<file path="config.mk">
export PLATFORM = asap7
export DESIGN_NAME = cache_refill_arbiter
export DESIGN_NICKNAME = d
export VERILOG_FILES = /design/src/rtl/cache_refill_arbiter.sv
export SDC_FILE = /design/constraint.sdc
export NUM_CORES = 1
export LEC_CHECK = 0
export BUFFER_PORTS_ARGS = -buffer_cell BUFx2_ASAP7_75t_R
export CAP_MARGIN = 25
export CORE_UTILIZATION = 53
export CORNER = WC
export CTS_BUF_LIST = BUFx2_ASAP7_75t_R
export CTS_CLUSTER_DIAMETER = 20
export DETAILED_ROUTE_END_ITERATION = 6
export PLACE_DENSITY = 0.93
export SYNTH_ARGS = -nofsm -noshare
export SYNTH_HDL_FRONTEND = slang
export SYNTH_SLANG_ARGS = --single-unit
export TNS_END_PERCENT = 20
</file>
<file path="constraint.sdc">
# times in ps, capacitances in fF
create_clock -name CLK -period 1169 [get_ports CLK]
set_clock_uncertainty 20 [all_clocks]
set_input_delay 58.45 -clock CLK [delete_from_list [all_inputs] [get_ports CLK]]
set_output_delay 58.45 -clock CLK [all_outputs]
set_load 2 [all_outputs]
</file>
<file path="src/rtl/cache_refill_arbiter.sv">
// Refill sequencer shared by the I-cache and D-cache in front of a single
// main-memory read port. Misses are arbitrated round-robin. The winner gets
// a block-aligned 64-bit read, then a one-cycle fill strobe carrying the block.
//
// Ports:
//   CLK, RESET                 clock, asynchronous active-high reset
//   I_MISS/I_ADDR              I-cache miss level and miss address
//   D_MISS/D_ADDR              D-cache miss level and miss address
//   MM_REQ/MM_ADDR             memory read request (held until MM_ACK), block address
//   MM_ACK/MM_RDATA            one-cycle acknowledge with block data
//   I_ACCESS_MM/D_ACCESS_MM    one-cycle fill strobes to each cache
//   FILL_DATA                  registered block, valid while a strobe is high
//   BUSY                       arbiter not idle
//   ERR                        sticky memory-timeout flag
//   CNT_REFILL_I/CNT_REFILL_D  completed refill counters (wrapping)
module cache_refill_arbiter #(
    parameter int unsigned MAX_WAIT = 64,
    parameter int unsigned CNT_W    = 20
) (
    input  logic             CLK,
    input  logic             RESET,
    input  logic             I_MISS,
    input  logic [31:0]      I_ADDR,
    input  logic             D_MISS,
    input  logic [31:0]      D_ADDR,
    output logic             MM_REQ,
    output logic [31:0]      MM_ADDR,
    input  logic             MM_ACK,
    input  logic [63:0]      MM_RDATA,
    output logic             I_ACCESS_MM,
    output logic             D_ACCESS_MM,
    output logic [63:0]      FILL_DATA,
    output logic             BUSY,
    output logic             ERR,
    output logic [CNT_W-1:0] CNT_REFILL_I,
    output logic [CNT_W-1:0] CNT_REFILL_D
);

    typedef enum logic [1:0] {
        S_IDLE,
        S_REQ,
        S_FILL,
        S_MASK
    } state_e;

    typedef enum logic {
        SIDE_I,
        SIDE_D
    } side_e;

    // Last REQ cycle index; the request is held for exactly MAX_WAIT cycles.
    localparam logic [7:0] WAIT_LAST = 8'(MAX_WAIT - 1);

    state_e           state_q, state_d;
    side_e            last_gnt_q, last_gnt_d;
    side_e            gnt_q, gnt_d;
    logic             mask_ic_q, mask_ic_d;
    logic             mask_dc_q, mask_dc_d;
    logic [7:0]       wait_q, wait_d;
    logic             mm_req_q, mm_req_d;
    logic [31:0]      mm_addr_q, mm_addr_d;
    logic [63:0]      fill_data_q, fill_data_d;
    logic             err_q, err_d;
    logic [CNT_W-1:0] cnt_ic_q, cnt_ic_d;
    logic [CNT_W-1:0] cnt_dc_q, cnt_dc_d;

    logic             req_ic;
    logic             req_dc;
    side_e            pick;

    always_ff @(posedge CLK or posedge RESET) begin
        if (RESET) begin
            state_q     <= S_IDLE;
            last_gnt_q  <= SIDE_D;
            gnt_q       <= SIDE_I;
            mask_ic_q   <= 1'b0;
            mask_dc_q   <= 1'b0;
            wait_q      <= '0;
            mm_req_q    <= 1'b0;
            mm_addr_q   <= '0;
            fill_data_q <= '0;
            err_q       <= 1'b0;
            cnt_ic_q    <= '0;
            cnt_dc_q    <= '0;
        end else begin
            state_q     <= state_d;
            last_gnt_q  <= last_gnt_d;
            gnt_q       <= gnt_d;
            mask_ic_q   <= mask_ic_d;
            mask_dc_q   <= mask_dc_d;
            wait_q      <= wait_d;
            mm_req_q    <= mm_req_d;
            mm_addr_q   <= mm_addr_d;
            fill_data_q <= fill_data_d;
            err_q       <= err_d;
            cnt_ic_q    <= cnt_ic_d;
            cnt_dc_q    <= cnt_dc_d;
        end
    end

    always_comb begin
        state_d     = state_q;
        last_gnt_d  = last_gnt_q;
        gnt_d       = gnt_q;
        mask_ic_d   = mask_ic_q;
        mask_dc_d   = mask_dc_q;
        wait_d      = wait_q;
        mm_req_d    = mm_req_q;
        mm_addr_d   = mm_addr_q;
        fill_data_d = fill_data_q;
        err_d       = err_q;
        cnt_ic_d    = cnt_ic_q;
        cnt_dc_d    = cnt_dc_q;
        req_ic      = I_MISS & ~mask_ic_q;
        req_dc      = D_MISS & ~mask_dc_q;
        pick        = SIDE_I;

        case (state_q)
            S_IDLE: begin
                if (req_ic || req_dc) begin
                    // On a tie the side that did not win last time goes first.
                    if (req_ic && req_dc) begin
                        pick = (last_gnt_q == SIDE_I) ? SIDE_D : SIDE_I;
                    end else begin
                        pick = req_ic ? SIDE_I : SIDE_D;
                    end
                    gnt_d      = pick;
                    last_gnt_d = pick;
                    mm_addr_d  = ((pick == SIDE_I) ? I_ADDR : D_ADDR) & 32'hFFFF_FFF8;
                    mm_req_d   = 1'b1;
                    wait_d     = '0;
                    state_d    = S_REQ;
                end
            end
            S_REQ: begin
                if (MM_ACK) begin
                    fill_data_d = MM_RDATA;
                    mm_req_d    = 1'b0;
                    state_d     = S_FILL;
                end else if (wait_q == WAIT_LAST) begin
                    err_d    = 1'b1;
                    mm_req_d = 1'b0;
                    state_d  = S_IDLE;
                end else begin
                    wait_d = wait_q + 8'd1;
                end
            end
            S_FILL: begin
                if (gnt_q == SIDE_I) begin
                    cnt_ic_d  = cnt_ic_q + 1'b1;
                    mask_ic_d = 1'b1;
                end else begin
                    cnt_dc_d  = cnt_dc_q + 1'b1;
                    mask_dc_d = 1'b1;
                end
                state_d = S_MASK;
            end
            S_MASK: begin
                // The served cache still shows its miss this cycle; hold off one cycle.
                mask_ic_d = 1'b0;
                mask_dc_d = 1'b0;
                state_d   = S_IDLE;
            end
            default: begin
                state_d = S_IDLE;
            end
        endcase
    end

    assign MM_REQ       = mm_req_q;
    assign MM_ADDR      = mm_addr_q;
    assign FILL_DATA    = fill_data_q;
    assign I_ACCESS_MM  = (state_q == S_FILL) && (gnt_q == SIDE_I);
    assign D_ACCESS_MM  = (state_q == S_FILL) && (gnt_q == SIDE_D);
    assign BUSY         = (state_q != S_IDLE);
    assign ERR          = err_q;
    assign CNT_REFILL_I = cnt_ic_q;
    assign CNT_REFILL_D = cnt_dc_q;

endmodule

</file>
<file path="asap7_excerpts/config.mk">
# Some lines of asap7/config.mk
# The design's config.mk overrides what is set with ?=.
export DONT_USE_CELLS          = *x1p*_ASAP7* *xp*_ASAP7*
export DONT_USE_CELLS          += SDF* ICG*
export IO_PLACER_H             ?= M4
export IO_PLACER_V             ?= M5
export PLACE_DENSITY ?= 0.60
export MIN_ROUTING_LAYER       ?= M2
export MIN_CLK_ROUTING_LAYER   ?= M4
export MAX_ROUTING_LAYER       ?= M7
</file>
<file path="asap7_excerpts/tech.lef">
# Some lines of asap7/lef/asap7_tech_1x_201209.lef
LAYER M1
  TYPE ROUTING ;
  DIRECTION VERTICAL ;
  PITCH 0.036 ;
  WIDTH 0.018 ;
END M1
LAYER M2
  TYPE ROUTING ;
  DIRECTION HORIZONTAL ;
  WIDTH 0.018 ;
  PITCH 0.045 0.036 ;
END M2
LAYER M3
  TYPE ROUTING ;
  DIRECTION VERTICAL ;
  PITCH 0.036 ;
  WIDTH 0.018 ;
END M3
LAYER M4
  TYPE ROUTING ;
  DIRECTION HORIZONTAL ;
  PITCH 0.048 ;
  WIDTH 0.024 ;
END M4
LAYER M5
  TYPE ROUTING ;
  DIRECTION VERTICAL ;
  PITCH 0.048 ;
  WIDTH 0.024 ;
END M5
LAYER M6
  TYPE ROUTING ;
  DIRECTION HORIZONTAL ;
  PITCH 0.064 ;
  WIDTH 0.032 ;
END M6
LAYER M7
  TYPE ROUTING ;
  DIRECTION VERTICAL ;
  PITCH 0.064 ;
  WIDTH 0.032 ;
  TYPE ROUTING ;
  DIRECTION VERTICAL ;
END M7
# Some lines of asap7/lef/asap7sc7p5t_28_R_1x_220121a.lef
SITE asap7sc7p5t
  CLASS CORE ;
  SIZE 0.054 BY 0.270 ;
END asap7sc7p5t
</file>
<file path="asap7_excerpts/setRC.tcl">
# Some lines of asap7/setRC.tcl
# Resistance in kohm and capacitance in fF, per um of wire. Final timing uses extracted values instead.
set_layer_rc -layer M2 -resistance 4.62311E-02 -capacitance 1.84542E-01
set_layer_rc -layer M3 -resistance 3.63251E-02 -capacitance 1.53955E-01
set_layer_rc -layer M4 -resistance 2.03083E-02 -capacitance 1.89434E-01
set_layer_rc -layer M5 -resistance 1.93005E-02 -capacitance 1.71593E-01
set_layer_rc -layer M6 -resistance 1.18619E-02 -capacitance 1.76146E-01
set_layer_rc -layer M7 -resistance 1.25311E-02 -capacitance 1.47030E-01
set_wire_rc -signal -resistance 3.23151E-02 -capacitance 1.73323E-01
set_wire_rc -clock -resistance 5.13971E-02 -capacitance 1.44549E-01
</file>
<file path="asap7_excerpts/cells.lib">
/* An excerpt, not the whole library; the values are those that the flow read. It holds, for a
   selection of cell families, the type with the most instances after synthesis (run 1). Some cells
   of the worst setup path after synthesis (run 1) are included. Some of that path's arcs have their
   delay table, with only the index points near the path's slews and loads. Where several tables fit
   an arc's edges, the slowest sets its delay; tables that set no delay on this path are left out.
   Units and nominal conditions, the same in each file, are given once. Everything else is left out.
   */
/* asap7/lib/NLDM/asap7sc7p5t_INVBUF_RVT_SS_nldm_220122.lib.gz */
library (asap7sc7p5t_INVBUF_RVT_SS_nldm_211120) {
  delay_model : table_lookup;
  capacitive_load_unit (1,ff);
  leakage_power_unit : "1pW";
  time_unit : "1ps";
  voltage_unit : "1V";
  nom_temperature : 100;
  nom_voltage : 0.63;
  operating_conditions (PVT_0P63V_100C) {
    process : 1;
    temperature : 100;
    voltage : 0.63;
  }
  lu_table_template (delay_template_7x7_x1) {
    variable_1 : input_net_transition;
    variable_2 : total_output_net_capacitance;
  }
  cell (BUFx3_ASAP7_75t_R) {
    area : 0.08748;
    pin (Y) {
      direction : output;
      function : "A";
      max_capacitance : 92.16;
      timing () {
        related_pin : "A";
        timing_sense : positive_unate;
        timing_type : combinational;
        cell_fall (delay_template_7x7_x1) {
          index_1 ("20, 40");
          index_2 ("2.88, 5.76");
          values ( \
            "33.4763, 39.1304", \
            "40.4033, 46.0787" \
          );
        }
      }
    }
    pin (A) {
      direction : input;
      capacitance : 0.587707;
    }
  }
  cell (INVx1_ASAP7_75t_R) {
    area : 0.04374;
    leakage_power () {
      value : 707.158;
    }
    pin (Y) {
      direction : output;
      function : "!A";
      max_capacitance : 46.08;
    }
    pin (A) {
      direction : input;
      capacitance : 0.578766;
    }
  }
}
/* asap7/lib/NLDM/asap7sc7p5t_OA_RVT_SS_nldm_211120.lib.gz */
library (asap7sc7p5t_OA_RVT_SS_nldm_211120) {
  cell (OA21x2_ASAP7_75t_R) {
    area : 0.10206;
    leakage_power () {
      value : 2495.68;
    }
    pin (Y) {
      direction : output;
      function : "(A1 * B) + (A2 * B)";
      max_capacitance : 92.16;
    }
    pin (A1) {
      direction : input;
      capacitance : 0.513005;
    }
    pin (A2) {
      direction : input;
      capacitance : 0.542924;
    }
    pin (B) {
      direction : input;
      capacitance : 0.531608;
    }
  }
}
/* asap7/lib/NLDM/asap7sc7p5t_SEQ_RVT_SS_nldm_220123.lib */
library (asap7sc7p5t_SEQ_RVT_SS_nldm_220123) {
  lu_table_template (delay_template_7x7) {
    variable_1 : input_net_transition;
    variable_2 : total_output_net_capacitance;
  }
  cell (DFFASRHQNx1_ASAP7_75t_R) {
    area : 0.37908;
    leakage_power () {
      value : 4004.39;
    }
    pin (QN) {
      direction : output;
      function : "IQN";
      max_capacitance : 46.08;
      timing () {
        related_pin : "CLK";
        timing_sense : non_unate;
        timing_type : rising_edge;
        cell_fall (delay_template_7x7) {
          index_1 ("5, 10");
          index_2 ("2.88, 5.76");
          values ( \
            "103.894, 124.444", \
            "105.75, 126.286" \
          );
        }
      }
    }
    pin (CLK) {
      direction : input;
      capacitance : 0.433982;
    }
    pin (D) {
      direction : input;
      capacitance : 0.527811;
    }
    pin (RESETN) {
      direction : input;
      capacitance : 0.704025;
    }
    pin (SETN) {
      direction : input;
      capacitance : 1.02641;
    }
    ff (IQN,IQNN) {
      clear : "!SETN";
      clocked_on : "CLK";
      next_state : "!D";
      preset : "!RESETN";
    }
  }
}
/* asap7/lib/NLDM/asap7sc7p5t_SIMPLE_RVT_SS_nldm_211120.lib.gz */
library (asap7sc7p5t_SIMPLE_RVT_SS_nldm_211120) {
  lu_table_template (delay_template_7x7_x1) {
    variable_1 : input_net_transition;
    variable_2 : total_output_net_capacitance;
  }
  cell (NAND2x1_ASAP7_75t_R) {
    area : 0.08748;
    leakage_power () {
      value : 1019.9;
    }
    pin (Y) {
      direction : output;
      function : "(!A) + (!B)";
      max_capacitance : 46.08;
    }
    pin (A) {
      direction : input;
      capacitance : 0.924899;
    }
    pin (B) {
      direction : input;
      capacitance : 0.924444;
    }
  }
  cell (OR5x1_ASAP7_75t_R) {
    area : 0.11664;
    pin (Y) {
      direction : output;
      function : "(A) + (B) + (C) + (D) + (E)";
      max_capacitance : 46.08;
      timing () {
        related_pin : "D";
        timing_sense : positive_unate;
        timing_type : combinational;
        cell_fall (delay_template_7x7_x1) {
          index_1 ("40, 80, 160");
          index_2 ("0.72, 1.44");
          values ( \
            "75.9131, 82.9926", \
            "81.584, 88.6694", \
            "89.0666, 96.4455" \
          );
        }
      }
      timing () {
        related_pin : "E";
        timing_sense : positive_unate;
        timing_type : combinational;
        cell_fall (delay_template_7x7_x1) {
          index_1 ("10, 20, 40, 80");
          index_2 ("0.72, 1.44, 2.88, 5.76, 11.52");
          values ( \
            "71.802, 78.8959, 90.0949, 108.141, 139.049", \
            "73.7134, 80.7947, 91.9709, 110.042, 140.961", \
            "76.7967, 83.8743, 95.0801, 113.129, 144.065", \
            "81.9727, 89.0235, 100.183, 118.266, 149.24" \
          );
        }
      }
    }
    pin (A) {
      direction : input;
      capacitance : 0.483058;
    }
    pin (B) {
      direction : input;
      capacitance : 0.434739;
    }
    pin (C) {
      direction : input;
      capacitance : 0.433194;
    }
    pin (D) {
      direction : input;
      capacitance : 0.434474;
    }
    pin (E) {
      direction : input;
      capacitance : 0.47167;
    }
  }
  cell (XNOR2x1_ASAP7_75t_R) {
    area : 0.17496;
    pin (Y) {
      direction : output;
      function : "(A * B) + (!A * !B)";
      max_capacitance : 46.08;
      timing () {
        related_pin : "B";
        timing_sense : negative_unate;
        timing_type : combinational;
        when : "!A";
        cell_rise (delay_template_7x7_x1) {
          index_1 ("10, 20, 40");
          index_2 ("0.72, 1.44, 2.88");
          values ( \
            "16.0648, 20.7886, 30.0846", \
            "18.6137, 23.3377, 32.6307", \
            "22.6811, 28.1263, 37.6479" \
          );
        }
      }
    }
    pin (A) {
      direction : input;
      capacitance : 1.3931;
    }
    pin (B) {
      direction : input;
      capacitance : 1.40192;
    }
  }
}
</file>
**After elaboration in Yosys (flattened, before gate mapping)**

Cells that the tools add are included.

- $add $sub $neg: 3
- $mul: 0
- Divide/modulo/power cells: 0
- Order comparisons: 0
- Equal/unequal tests: 10
- Shift-type cells: 0
- Muxes and demuxes: 22
- Bitwise gates (word level): 6
- Reduce and logical (&&, ||, !) cells: 18

Operators by type and width:

| operator | count |
|---|---|
| 20-bit by 1-bit adder with 20-bit output (second input constant) | 2 |
| 32-bit two-way mux | 1 |
| 8-bit two-way mux | 3 |
| 8-bit one-hot mux with 2 select lines | 1 |
| 2-bit AND reduction | 7 |
| 1-bit two-way mux | 10 |
| 2-bit inequality test (second input constant) | 5 |
| 8-bit by 1-bit adder with 8-bit output (second input constant) | 1 |
| 8-bit by 6-bit equality test with 1-bit output (second input constant) | 1 |
| 2-bit one-hot mux with 4 select lines | 1 |
| 2-bit two-way mux | 3 |
| 1-bit one-hot mux with 2 select lines | 3 |
| 3-bit AND reduction | 2 |
| 2-bit nonzero test | 3 |
| 2-bit equality test (second input constant) | 2 |
| 1-bit inverter | 4 |
| 4-bit AND reduction | 1 |
| 1-bit logical AND | 3 |
| 3-bit inequality test (second input constant) | 1 |
| 1-bit AND | 2 |
| 2-bit by 1-bit equality test with 1-bit output (second input constant) | 1 |
| 2-bit zero test | 1 |
| 1-bit logical OR | 1 |

- Register bits after elaboration: 149
- Bits in latches: 0
- Bits in writable memories: 0
- ROM bits: 0
- Input bits: 133
- Output and inout port bits: 141
- Word-level logic and storage cells: 71
- Memories: 0

**Depth between registers and ports, before layout**

Gate-level depths: netlist (run 1).

- Depth in word-level cells: 7
- Depth in mapped cells: 8
- Gate-level depth less buffers: 5

**Least setup slack after synthesis (run 1)**

OpenSTA, ideal clock, no wires.

- Path type: flip-flop to flip-flop
- From: reg cnt_ic_q[3] (netlist: CNT_REFILL_I[3])
- To: reg cnt_ic_q[19] (netlist: CNT_REFILL_I[19])
- Setup time: 38.0 ps
- Data arrival time: 494.1 ps
- Required time: 1111.0 ps
- Path slack: 617.0 ps
- Stages on the path, launching flop included: 7
- Path buffers: 1
- Clock period less this slack: 552.0 ps
- Cell sequence: DFFASRHQNx1 -> OR5x1 -> OR5x1 -> OR5x1 -> BUFx3 -> OR5x1 -> XNOR2x1

- Cells in the longest elaborated chain, start to end: 1

RTL lines:

| item | RTL line | RTL |
|---|---|---|
| from (decl) | 64 | `logic [CNT_W-1:0] cnt_ic_q, cnt_ic_d;` |
| from (signal assigned) | 96 | `cnt_ic_q <= cnt_ic_d;` |
| 20-bit by 1-bit adder with 20-bit output | 150 | `cnt_ic_d = cnt_ic_q + 1'b1;` |

No other way between the ends.
A chain may end at the register's enable or synchronous reset.

**Worst setup path after layout (run 1)**

- From: reg state_q[1]
- To: reg fill_data_q[52] (netlist: FILL_DATA[52])

- Cells in the longest elaborated chain, start to end: 2

RTL lines:

| item | RTL line | RTL |
|---|---|---|
| from (decl) | 54 | `state_e state_q, state_d;` |
| from (signal assigned) | 86 | `state_q <= state_d;` |
| 2-bit by 1-bit equality test with 1-bit output | 118 | `case (state_q)` |
| 2-bit AND reduction (no source line) | -- |  |
| to (signal assigned) | 94 | `fill_data_q <= fill_data_d;` |
| to (decl) | 62 | `logic [63:0] fill_data_q, fill_data_d;` |

No other way between the ends.

**Cells and area after synthesis (run 1), for the excerpt's cell types**

Cells by type:

| cell type | count | area (µm²) |
|---|---|---|
| INVx1 | 177 | 7.742 |
| DFFASRHQNx1 | 149 | 56.483 |
| NAND2x1 | 96 | 8.398 |
| OA21x2 | 66 | 6.736 |
| OR5x1 | 10 | 1.166 |
| XNOR2x1 | 3 | 0.525 |
| BUFx3 | 2 | 0.175 |
| other types (20) | 220 | 23.372 |
| total | 723 | 104.597 |

**Worst setup path after synthesis (run 1), arc by arc**

OpenSTA, ideal clock, no wires.

- Path type: flip-flop to flip-flop
- Launch clock arrival: 0.0 ps

Arc by arc:

| cell type | pins | edge in and out | input slew (ps) | load (fF) | arc delay (ps) | output arrival (ps) |
|---|---|---|---|---|---|---|
| DFFASRHQNx1 | CLK->QN | rise->fall | 0.0 | 2.95 | 102.5 | 102.5 |
| OR5x1 | D->Y | fall->fall | 60.8 | 0.47 | 76.4 | 179.0 |
| OR5x1 | E->Y | fall->fall | 23.7 | 3.58 | 97.0 | 275.9 |
| OR5x1 | E->Y | fall->fall | 55.9 | 0.59 | 77.5 | 353.5 |
| BUFx3 | A->Y | fall->fall | 25.0 | 5.06 | 39.5 | 392.9 |
| OR5x1 | E->Y | fall->fall | 24.3 | 1.40 | 81.1 | 474.0 |
| XNOR2x1 | B->Y | fall->rise | 33.9 | 0.53 | 20.0 | 494.1 |

- Data arrival time: 494.1 ps
- Required time: 1111.0 ps
- Path slack: 617.0 ps

==> run summary, run 1 <==
RSZ-0062 raised after global routing: no
buffer levels on the longest clock path: 2
share of synthesized registers carrying an async set or reset: 100.0%
Worst Min Path Start: I_ADDR[28]
placement row count: 51
worst setup slack for register-to-register paths: 445 ps
CP peak stage delay: 175 ps
# DRC: 0
critical path peak fanout: 85
Avg Inst Size Synth: 0.1447 um2
Setup Crit Path Kind: reg2reg
vias per std cell: 6.314
max-slew violation count: 0
antenna-violating nets left: 0
Die Area: 257.5 um2
Final period util: 61.91%
clock buffer count from CTS: 17
Clock Latency Late Sink: 129 ps
register clock-pin slew on the reported worst setup and hold paths: 66 ps
power density over the cells: 3573 nW/um2
number of search-and-repair iterations in the first detailed-routing pass: 4
slowest cell on the critical path: DFFASRHQNx1_ASAP7_75t_R
Chip Height: 16.05 um
post-layout net count: 1685
max_slew headroom: 9.802%
warning count from the yosys run: 1
run status: finished clean
boundary pin count: 274
crit path DAT: 806 ps
sum of net half-perimeters after detailed placement: 1.691 mm
synthesized netlist cell count: 723
share of the yosys chip area belonging to registers: 54.00%
die width: 16.05 um
Post-CTS Hold Fix Bufs: 250
largest voltage drop on the vdd net: 1238 uV
number of global-route vias before repair: 8798
placer's final routability congestion estimate: 0.5599
wire length of the first global-routing pass: 4.425 mm
Clock Tree Root: BUFx2_ASAP7_75t_R
Setup TNS Final: 0 ps
Crit. End Element: flip-flop
max-cap check violation count: 0
proportion of layout cells with a drive suffix above 1: 55.91%
post-detailed-routing wire length: 3.583 mm
number of setup violations in the final report: 0
synthesized flop and latch total: 149
total global routing track utilization: 13.33%
netlist area before placement: 104.6 um2
worst-case setup slack after placement: 528.1 ps
grt ovf: 0
slew at the pin closest to its max-slew limit: 288.6 ps
post-synthesis cell type count: 27
worst reg-to-reg path cell count: 5
prevailing post-synth register cell: DFFASRHQNx1_ASAP7_75t_R
level count of the clock H-tree: 4
number of setup buffers added after CTS: 0
classification of the worst-slack hold path: in2reg
worst reg2reg endpoint: FILL_DATA[52]$_DFFE_PP0P_
maximum number of pins on one net before global-route repair: 86
instance count along the most critical hold path: 6
quantity of gates resized following cts: 0
Final Critical Period: 723.7 ps
critical path launch point type: flip-flop
Hold Vio Cnt, Final: 0
Final WS setup: 445.3 ps
number of vias in the routed layout: 10530
iteration-0 DRC count of the detailed router: 320
Leakage Power: 1684 nW
filler cell count in the final layout: 648
area added between synthesis and finish: 57.96%
end point of the worst hold path: MM_ADDR[28]$_DFFE_PP0P_
number of sinks on the clock net: 149
CTS tree: built
maximum clock frequency: 1382 MHz
worst r2r src: state_q[1]$_DFFE_PP0P_
post-DR wirelength/cell: 2.149 um
# port buffers: 264
WP data required: 1251 ps
post-layout power: 0.5903 mW
antenna cell count: 0
effective utilization at floorplan: 54.31%
critical path, cell by cell: INVx1 -> OR3x1 -> BUFx5 -> OA21x2 -> BUFx2
area of the placeable core: 192.6 um2
-- flip-flops by register name, indices dropped and copies added, names as in the netlist, 2 cells and up --
signal / count
CNT_REFILL_D: 20
CNT_REFILL_I: 20
FILL_DATA: 64
MM_ADDR: 29
state_q: 2
wait_q: 8
-- cells in the mapped netlist (2+ instances only) --
master | number | area [um2]
INVx1_ASAP7_75t_R | 177 | 7.742
DFFASRHQNx1_ASAP7_75t_R | 149 | 56.48
NAND2x1_ASAP7_75t_R | 96 | 8.398
OA21x2_ASAP7_75t_R | 66 | 6.736
AOI21x1_ASAP7_75t_R | 33 | 3.849
BUFx2_ASAP7_75t_R | 33 | 2.406
OA211x2_ASAP7_75t_R | 30 | 3.499
XNOR2x2_ASAP7_75t_R | 28 | 4.491
OR3x1_ASAP7_75t_R | 18 | 1.575
OAI21x1_ASAP7_75t_R | 15 | 1.750
AND2x2_ASAP7_75t_R | 12 | 1.050
OR2x2_ASAP7_75t_R | 10 | 0.8748
OR4x1_ASAP7_75t_R | 10 | 1.021
OR5x1_ASAP7_75t_R | 10 | 1.166
AO21x1_ASAP7_75t_R | 9 | 0.7873
AND3x1_ASAP7_75t_R | 7 | 0.6124
NOR2x1_ASAP7_75t_R | 6 | 0.5249
XNOR2x1_ASAP7_75t_R | 3 | 0.5249
AO22x1_ASAP7_75t_R | 2 | 0.2624
BUFx3_ASAP7_75t_R | 2 | 0.1750
-- report_power, final --
group | leakage [nW] | internal, mW | switching (mW) | total (mW)
clock | 38.4 | 0.0180 | 0.0477 | 0.0658
combinational | 1290 | 0.163 | 0.148 | 0.312
sequential | 360 | 0.172 | 0.0402 | 0.212
-- how the worst max path moves through the flow --
stage	from	slack, ps	depth (start not counted)	end
after floorplan	RESET	185	1	last_gnt_q$_DFFE_PP1P_
after global placement	state_q[1]$_DFFE_PP0P_	534	4	FILL_DATA[50]$_DFFE_PP0P_
after detailed placement	state_q[1]$_DFFE_PP0P_	528	4	FILL_DATA[47]$_DFFE_PP0P_
after CTS	state_q[1]$_DFFE_PP0P_	490	5	FILL_DATA[40]$_DFFE_PP0P_
after global routing	state_q[1]$_DFFE_PP0P_	435	5	FILL_DATA[52]$_DFFE_PP0P_
final	state_q[1]$_DFFE_PP0P_	445	5	FILL_DATA[52]$_DFFE_PP0P_
-- worst max-delay path: cells and delay by family (launching register included) --
family          cells  cell delay, ps
flops               1             175
buf+inv             3             243
compound gates      1              73
simple gates        1             141
-- cell type report --
class	count	area, um2	share of cell area (%)
flip-flops and latches	149	56.48	34.19
repair buffers	695	50.80	30.74
multi-input cells	359	37.65	22.78
inverters	178	7.844	4.748
tie cells	152	6.648	4.024
well taps	102	2.974	1.800
clock inverters	14	1.516	0.9178
clock buffers	18	1.312	0.7942
-- metrics by stage --
step	area, um2	cells	hold slack [ps]	util (%)
3_5_place_dp	131.3	1209	61.99	68.20
6_report	165.2	1667	11.97	85.79
3_3_place_gp	131.3	1209	61.49	68.20
4_1_cts	152.4	1491	-51.04	79.13
5_1_grt	165.2	1667	-0.1579	85.79
2_1_floorplan	111.2	873	53.30	-
-- routing by layer --
metal	vias up	wire length, um	track usage, %
M1	3737	-	-
M2	5510	952	26.77
M3	1063	1934	28.77
M4	216	477	4.083
M5	0	218	5.541
M6	0	0	0
M7	-	0	0
-- layout by cell type (no fill, tap or decap), types with 5 or more instances in the layout --
cell type	synthesis	final
OR4x1_ASAP7_75t_R	10	10
INVx1_ASAP7_75t_R	177	176
TIEHIx1_ASAP7_75t_R	1	149
OR5x1_ASAP7_75t_R	10	10
AOI21x1_ASAP7_75t_R	33	33
OA211x2_ASAP7_75t_R	30	30
BUFx2_ASAP7_75t_R	33	710
XNOR2x2_ASAP7_75t_R	28	28
NOR2x1_ASAP7_75t_R	6	6
OA21x2_ASAP7_75t_R	66	66
AND3x1_ASAP7_75t_R	7	7
INVx4_ASAP7_75t_R	0	5
AND2x2_ASAP7_75t_R	12	12
DFFASRHQNx1_ASAP7_75t_R	149	149
OR3x1_ASAP7_75t_R	18	18
OR2x2_ASAP7_75t_R	10	10
OAI21x1_ASAP7_75t_R	15	15
AO21x1_ASAP7_75t_R	9	9
NAND2x1_ASAP7_75t_R	96	96
-- cell families after synthesis --
| kind of cell | count (synthesis) | synth area share [%] |
|---|---|---|
| simple gates | 171 | 14.80 |
| other cells | 2 | 0.08364 |
| compound gates | 157 | 16.39 |
| flops | 149 | 54.00 |
| buf+inv | 213 | 9.925 |
| xor+xnor | 31 | 4.795 |
(Power assumes the default switching activity.)
==> inputs of run 2 (changes only) <==
--- a/config.mk
+++ b/config.mk
@@ -5,6 +5,7 @@
 export SDC_FILE = /design/constraint.sdc
 export NUM_CORES = 1
 export LEC_CHECK = 0
+export ABC_AREA = 1
 export BUFFER_PORTS_ARGS = -buffer_cell BUFx2_ASAP7_75t_R
 export CAP_MARGIN = 25
 export CORE_UTILIZATION = 53
==> constraint.sdc (replaced) <==
# times in ps, capacitances in fF
create_clock -name CLK -period 730 [get_ports CLK]
set_clock_uncertainty 20 [all_clocks]
set_input_delay 36.5 -clock CLK [delete_from_list [all_inputs] [get_ports CLK]]
set_output_delay 36.5 -clock CLK [all_outputs]
set_load 2 [all_outputs]
==> run 2 against run 1 <==
  * Final cell count is 8.5% higher
  * Maximum frequency is 13% higher
  * Synthesized cell count is 8.3% higher
  * Sequential share of layout area is 2.3 points lower
  * First-iteration DRC count is 10% higher
  * Count of clock-buffer cells in the layout is 1 lower
  * Critical path type unchanged
  * Largest power group unchanged
==> run summary, run 2 <==
Crit. End Element: flip-flop (unchanged)
Final Critical Period: 643.1 ps (was 723.7 ps)
maximum number of pins on one net before global-route repair: 78 (was 86)
area added between synthesis and finish: 59.65% (was 57.96%)
antenna cell count: 0 (unchanged)
M4 usage: 5.886% (was 4.083%)
worst r2r src: state_q[0]$_DFFE_PP0P_ (was state_q[1]$_DFFE_PP0P_)
highest-count cells in the layout ignoring fill and taps: 783 x BUFx2_ASAP7_75t_R, 161 x INVx1_ASAP7_75t_R, 149 x DFFASRHQNx1_ASAP7_75t_R, 149 x TIEHIx1_ASAP7_75t_R, 114 x NOR2x1_ASAP7_75t_R (was 710 x BUFx2_ASAP7_75t_R, 176 x INVx1_ASAP7_75t_R, 149 x DFFASRHQNx1_ASAP7_75t_R, 149 x TIEHIx1_ASAP7_75t_R, 96 x NAND2x1_ASAP7_75t_R)
share of synthesized registers carrying an async set or reset: 100.0% (unchanged)
number of setup violations in the final report: 0 (unchanged)
Hold Vio Cnt, Final: 0 (unchanged)
effective utilization at floorplan: 53.80% (was 54.31%)
number of global-route vias before repair: 9631 (was 8798)
synthesized flop and latch total: 149 (unchanged)
post-synthesis cell type with the largest combined area: DFFASRHQNx1_ASAP7_75t_R (unchanged)
classification of the worst-slack hold path: in2reg (unchanged)
die width: 16.47 um (was 16.05 um)
Post-CTS Hold Fix Bufs: 266 (was 250)
boundary pin count: 274 (unchanged)
run status: finished clean (unchanged)
critical path launch point type: flip-flop (unchanged)
netlist area before placement: 111.0 um2 (was 104.6 um2)
synthesized netlist cell count: 783 (was 723)
share of the yosys chip area belonging to registers: 50.89% (was 54.00%)
maximum clock frequency: 1555 MHz (was 1382 MHz)
# port buffers: 264 (unchanged)
post-layout net count: 1822 (was 1685)
warning count from the yosys run: 1 (unchanged)
power density over the cells: 5648 nW/um2 (was 3573 nW/um2)
worst reg2reg endpoint: MM_ADDR[3]$_DFFE_PP0P_ (was FILL_DATA[52]$_DFFE_PP0P_)
Clock Tree Root: BUFx2_ASAP7_75t_R (unchanged)
worst reg-to-reg path cell count: 8 (was 5)
worst setup slack for register-to-register paths: 87 ps (was 445 ps)
Setup Crit Path Kind: reg2reg (unchanged)
grt ovf: 0 (unchanged)
post-layout util: 85.89% (was 85.79%)
antenna-violating nets left: 0 (unchanged)
vias per std cell: 6.743 (was 6.314)
total global routing track utilization: 14.45% (was 13.33%)
wire length of the first global-routing pass: 4.936 mm (was 4.425 mm)
crit path DAT: 734 ps (was 806 ps)
post-detailed-routing wire length: 4.581 mm (was 3.583 mm)
most used standard cells in the synthesized netlist: 162 x INVx1_ASAP7_75t_R, 149 x DFFASRHQNx1_ASAP7_75t_R, 114 x NOR2x1_ASAP7_75t_R (was 177 x INVx1_ASAP7_75t_R, 149 x DFFASRHQNx1_ASAP7_75t_R, 96 x NAND2x1_ASAP7_75t_R)
number of sinks on the clock net: 149 (unchanged)
area of the placeable core: 206.3 um2 (was 192.6 um2)
# DRC: 0 (unchanged)
critical path peak fanout: 19 (was 85)
RSZ-0062 raised after global routing: no (unchanged)
proportion of layout cells with a drive suffix above 1: 54.52% (was 55.91%)
post-synth top area share: 50.89% (was 54.00%)
placer's final routability congestion estimate: 0.5530 (was 0.5599)
number of setup buffers added after CTS: 0 (unchanged)
Chip Height: 16.47 um (was 16.05 um)
Most Used Layer, Global Route: M3 (unchanged)
number of vias in the routed layout: 12190 (was 10530)
clock buffer count from CTS: 17 (unchanged)
post-synthesis cell type count: 30 (was 27)
largest voltage drop on the vdd net: 2125 uV (was 1238 uV)
Leakage Power: 1842 nW (was 1684 nW)
filler cell count in the final layout: 618 (was 648)
Worst Min Path Start: I_MISS (was I_ADDR[28])
cell with the most instances after synthesis: INVx1_ASAP7_75t_R (unchanged)
max reg flops: 64 (unchanged)
instance count along the most critical hold path: 6 (unchanged)
Worst setup startpoint: state_q[0]$_DFFE_PP0P_ (was state_q[1]$_DFFE_PP0P_)
max-slew violation count: 0 (unchanged)
Avg Inst Size Synth: 0.1418 um2 (was 0.1447 um2)
CTS tree: built (unchanged)
post-route cell area: 177.2 um2 (was 165.2 um2)
buffer levels on the longest clock path: 2 (unchanged)
M3 routing resource usage after global routing: 32.21% (was 28.77%)
Clock Latency Late Sink: 139 ps (was 129 ps)
WP data required: 821 ps (was 1251 ps)
sum of net half-perimeters after detailed placement: 1.830 mm (was 1.691 mm)
Cell Area, Placed: 138.3 um2 (was 131.3 um2)
number of search-and-repair iterations in the first detailed-routing pass: 5 (was 4)
Die Area: 271.3 um2 (was 257.5 um2)
post-DR wirelength/cell: 2.534 um (was 2.149 um)
end point of the worst hold path: state_q[0]$_DFFE_PP0P_ (was MM_ADDR[28]$_DFFE_PP0P_)
level count of the clock H-tree: 4 (unchanged)
slew at the pin closest to its max-slew limit: 272.7 ps (was 288.6 ps)
placement row count: 53 (was 51)
prevailing post-synth register cell: DFFASRHQNx1_ASAP7_75t_R (unchanged)
GR Layer Usage M2: 27.77% (was 26.77%)
most common cell after layout, fill and taps aside: BUFx2_ASAP7_75t_R (unchanged)
iteration-0 DRC count of the detailed router: 352 (was 320)
Setup TNS Final: 0 ps (unchanged)
Final period util: 88.10% (was 61.91%)
max_slew headroom: 14.77% (was 9.802%)
top cells by area in the synthesized netlist: DFFASRHQNx1_ASAP7_75t_R 51%, NOR2x1_ASAP7_75t_R 9.0%, AO21x1_ASAP7_75t_R 8.3% (was DFFASRHQNx1_ASAP7_75t_R 54%, NAND2x1_ASAP7_75t_R 8.0%, INVx1_ASAP7_75t_R 7.4%)
max-cap check violation count: 0 (unchanged)
register clock-pin slew on the reported worst setup and hold paths: 77 ps (was 66 ps)
-- run 2: worst max-delay path: stages, from the launching register on --
cell and delay (ps):
DFFASRHQNx1_ASAP7_75t_R 176, NAND2x2_ASAP7_75t_R 42, AOI21x1_ASAP7_75t_R 29, INVx1_ASAP7_75t_R 92
BUFx2_ASAP7_75t_R 107, AO21x1_ASAP7_75t_R 48, BUFx2_ASAP7_75t_R 32, OA22x2_ASAP7_75t_R 31
BUFx2_ASAP7_75t_R 27
-- run 2: worst max path at each step --
stage	slack (ps)	endpoint
2_1_floorplan	220	last_gnt_q$_DFFE_PP1P_
3_3_place_gp	173	wait_q[7]$_DFFE_PP0P_
3_5_place_dp	167	wait_q[7]$_DFFE_PP0P_
4_1_cts	141	MM_ADDR[17]$_DFFE_PP0P_
5_1_grt	90	MM_ADDR[3]$_DFFE_PP0P_
6_report	87	MM_ADDR[3]$_DFFE_PP0P_
-- run 2: cell type report --
class                           count  area [um2]  area share, %
Inverter                          166       7.450          4.204
Multi-Input combinational cell    434       44.29          25.00
Tie cell                          152       6.648          3.752
Timing Repair Buffer              769       56.28          31.76
Tap cell                          106       3.091          1.744
Clock inverter                     15       1.720         0.9709
Clock buffer                       17       1.239         0.6994
Sequential cell                   149       56.48          31.87
-- run 2: where the power goes --
group	leakage [nW]	switching, mW	internal [mW]
clock	42.0	0.0838	0.0299
sequential	334	0.0628	0.269
combinational	1470	0.280	0.273
total	1840	0.427	0.572
-- run 2: cells by family after synthesis --
kind of cell    synth area share, %
other cells                 0.07881
compound gates                14.72
flops                         50.89
xor+xnor                      5.057
simple gates                  20.12
buf+inv                       9.129
-- run 2: metal layers --
layer | part of all wire (%) | wire (um)
M2 | 23 | 1064
M6 | 0.044 | 2
M7 | 0.35 | 16
M5 | 9.4 | 430
M3 | 52 | 2362
M4 | 15 | 705
-- run 2: metrics by stage --
| step | total power, mW | cells | hold WS (ps) | setup WS, ps |
|---|---|---|---|---|
| final | 1.001 | 1808 | 3.351 | 86.88 |
| after CTS | 0.8939 | 1582 | -71.59 | 141.5 |
| after detailed placement | 0.7083 | 1284 | 53.16 | 167.1 |
| after global routing | 1.015 | 1808 | -1.350 | 89.62 |
| after floorplan | 0.6034 | 933 | 27.10 | 219.5 |
| after global placement | 0.6992 | 1284 | 52.76 | 173.3 |
==> inputs of run 3 (changes only) <==
--- a/config.mk
+++ b/config.mk
@@ -8,12 +8,12 @@
 export ABC_AREA = 1
 export BUFFER_PORTS_ARGS = -buffer_cell BUFx2_ASAP7_75t_R
 export CAP_MARGIN = 25
-export CORE_UTILIZATION = 53
+export CORE_UTILIZATION = 50
 export CORNER = WC
-export CTS_BUF_LIST = BUFx2_ASAP7_75t_R
-export CTS_CLUSTER_DIAMETER = 20
+export CTS_BUF_LIST = BUFx4_ASAP7_75t_R
+export CTS_CLUSTER_DIAMETER = 5
 export DETAILED_ROUTE_END_ITERATION = 6
-export PLACE_DENSITY = 0.93
+export PLACE_DENSITY = 0.89
 export SYNTH_ARGS = -nofsm -noshare
 export SYNTH_HDL_FRONTEND = slang
 export SYNTH_SLANG_ARGS = --single-unit
==> run 3 against run 2 <==
  * The flow now finishes with violations (hold timing)
  * Maximum frequency increased by 5.4%
  * Combinational power decreased by 8.6%
  * Global-route usage decreased by 1.1 points
  * Power decreased by 3.7%
  * Critical path type unchanged
  * Flip-flop and latch count unchanged
  * Die area increased by 5.3%
  * Wire length decreased by 22%
  * Non-clock buffer count decreased by 171
  * Utilization decreased by 9.1 points
  * Sequential share of layout area increased by 2.1 points
==> run summary, run 3 (synthesis gave the netlist of run 2 again) <==
run status: finished with violations (was finished clean)
violations in the final reports: hold timing
# port buffers: 264 (unchanged)
vias per std cell: 6.404 (was 6.743)
Setup Crit Path Kind: reg2reg (unchanged)
quantity of gates resized following cts: 0
iteration-0 DRC count of the detailed router: 219 (was 352)
Clock Tree Root: BUFx4_ASAP7_75t_R (was BUFx2_ASAP7_75t_R)
register clock-pin slew on the reported worst setup and hold paths: 49 ps (was 77 ps)
proportion of layout cells with a drive suffix above 1: 49.44% (was 54.52%)
highest-count cells in the layout ignoring fill and taps: 595 x BUFx2_ASAP7_75t_R, 161 x INVx1_ASAP7_75t_R, 149 x DFFASRHQNx1_ASAP7_75t_R, 149 x TIEHIx1_ASAP7_75t_R, 114 x NOR2x1_ASAP7_75t_R (was 783 x BUFx2_ASAP7_75t_R, 161 x INVx1_ASAP7_75t_R, 149 x DFFASRHQNx1_ASAP7_75t_R, 149 x TIEHIx1_ASAP7_75t_R, 114 x NOR2x1_ASAP7_75t_R)
Final Critical Period: 610.4 ps (was 643.1 ps)
CP peak stage delay: 163 ps (was 176 ps)
most common cell after layout, fill and taps aside: BUFx2_ASAP7_75t_R (unchanged)
max-slew violation count: 0 (unchanged)
Chip Height: 16.90 um (was 16.47 um)
largest voltage drop on the vdd net: 2517 uV (was 2125 uV)
sum of net half-perimeters after detailed placement: 1.826 mm (was 1.830 mm)
cell mode on critical path: BUFx2_ASAP7_75t_R (unchanged)
max-cap check violation count: 0 (unchanged)
clock buffer count from CTS: 17 (unchanged)
placement row count: 54 (was 53)
# DRC: 0 (unchanged)
max reg flops: 64 (unchanged)
power density over the cells: 5793 nW/um2 (was 5648 nW/um2)
critical path launch point type: flip-flop (unchanged)
post-layout net count: 1651 (was 1822)
Crit. End Element: flip-flop (unchanged)
register area: 56.48 um2 (unchanged)
buffer levels on the longest clock path: 2 (unchanged)
antenna-violating nets left: 0 (unchanged)
slowest cell on the critical path: DFFASRHQNx1_ASAP7_75t_R (unchanged)
maximum number of pins on one net before global-route repair: 95 (was 78)
hold_ws: -1.633 ps (was 3.351 ps)
WP data required: 819 ps (was 821 ps)
Die Area: 285.6 um2 (was 271.3 um2)
critical path peak fanout: 29 (was 19)
critical path, cell by cell: NAND2x2 -> AOI21x1 -> INVx1 -> BUFx2 -> AO21x1 -> OA22x2 -> BUFx2 (was NAND2x2 -> AOI21x1 -> INVx1 -> BUFx2 -> AO21x1 -> BUFx2 -> OA22x2 -> BUFx2)
antenna cell count: 0 (unchanged)
post-detailed-routing wire length: 3.575 mm (was 4.581 mm)
number of sinks on the clock net: 149 (unchanged)
die width: 16.90 um (was 16.47 um)
max_slew headroom: 19.80% (was 14.77%)
Final period util: 83.61% (was 88.10%)
number of global-route vias before repair: 9539 (was 9631)
level count of the clock H-tree: 4 (unchanged)
boundary pin count: 274 (unchanged)
number of setup violations in the final report: 0 (unchanged)
grt ovf: 0 (unchanged)
placer's final routability congestion estimate: 0.5500 (was 0.5530)
filler cell count in the final layout: 791 (was 618)
area added between synthesis and finish: 49.86% (was 59.65%)
number of vias in the routed layout: 10500 (was 12190)
area of the placeable core: 216.5 um2 (was 206.3 um2)
post-route cell area: 166.3 um2 (was 177.2 um2)
slew at the pin closest to its max-slew limit: 256.6 ps (was 272.7 ps)
Cell Area, Placed: 138.1 um2 (was 138.3 um2)
Leakage Power: 1671 nW (was 1842 nW)
maximum clock frequency: 1638 MHz (was 1555 MHz)
Setup TNS Final: 0 ps (unchanged)
Clock Latency Late Sink: 114 ps (was 139 ps)
RSZ-0062 raised after global routing: no (unchanged)
post-layout util: 76.83% (was 85.89%)
effective utilization at floorplan: 51.27% (was 53.80%)
wire length of the first global-routing pass: 4.856 mm (was 4.936 mm)
total global routing track utilization: 13.34% (was 14.45%)
Hold Vio Cnt, Final: 1 (was 0)
CTS tree: built (unchanged)
area of the multi-input gates: 44.29 um2 (unchanged)
classification of the worst-slack hold path: in2async (was in2reg)
post-DR wirelength/cell: 2.181 um (was 2.534 um)
number of search-and-repair iterations in the first detailed-routing pass: 4 (was 5)
crit path DAT: 699 ps (was 734 ps)
[run 3: what timing repair did]
item                      in CTS  in global routing
hold endpoints to repair     189                 44
hold buffers                 266                 58
setup buffers                  0                  0
[run 3: report_power, final]
part | internal [mW] | total, mW | switching (mW)
sequential | 0.269 | 0.325 | 0.0551
clock | 0.0449 | 0.131 | 0.0866
combinational | 0.255 | 0.507 | 0.251
[run 3: metrics by stage]
step                hold slack (ps)  setup WS [ps]  cells  power (mW)
global placement              52.55          175.1   1283      0.6989
detailed placement            52.89          163.4   1283      0.7079
floorplan                     27.10          219.5    933      0.6034
CTS                          -42.42          136.4   1581      0.9144
global route                 -2.587          115.5   1639      0.9888
finish                       -1.633          119.6   1639      0.9636
[run 3: worst max-delay path, delay by kind of cell, from the launching register on]
family                 cells  cell delay, ps
DFF                        1             163
buffers and inverters      3             187
AOI/OAI and AO/OA          3             195
and+or+nand+nor            1              32
[run 3: layout make-up]
cell class	count	area share, %
Clock inverter	15	1.735
Multi-Input combinational cell	434	26.63
Clock buffer	17	1.043
Tie cell	152	3.997
Tap cell	108	1.893
Timing Repair Buffer	598	26.27
Inverter	166	4.479
Sequential cell	149	33.96
[run 3: worst paths after layout]
| path | from | slack, ps | to | cells past startpoint |
|---|---|---|---|---|
| worst max-delay path | state_q[0]$_DFFE_PP0P_ | 120 | MM_ADDR[22]$_DFFE_PP0P_ | 7 |
| worst min-delay path | RESET | -2 | FILL_DATA[40]$_DFFE_PP0P_ | 4 |
| worst max register to register | state_q[0]$_DFFE_PP0P_ | 120 | MM_ADDR[22]$_DFFE_PP0P_ | 7 |
| worst min register to register | CNT_REFILL_D[7]$_DFFE_PP0P_ | 74 | CNT_REFILL_D[7]$_DFFE_PP0P_ | 1 |
| max in group asynchronous | RESET | 445 | CNT_REFILL_D[11]$_DFFE_PP0P_ | 5 |
| min in group CLK | MM_RDATA[48] | 6 | FILL_DATA[48]$_DFFE_PP0P_ | 5 |
[run 3: metal layers]
layer | vias to the layer above | track usage, % | wire length, um
M1 | 3701 | - | -
M2 | 5456 | 25.78 | 961
M3 | 1152 | 29.52 | 1855
M4 | 183 | 6.472 | 556
M5 | 4 | 3.229 | 199
M6 | 0 | 0 | 1
M7 | - | 0 | 0
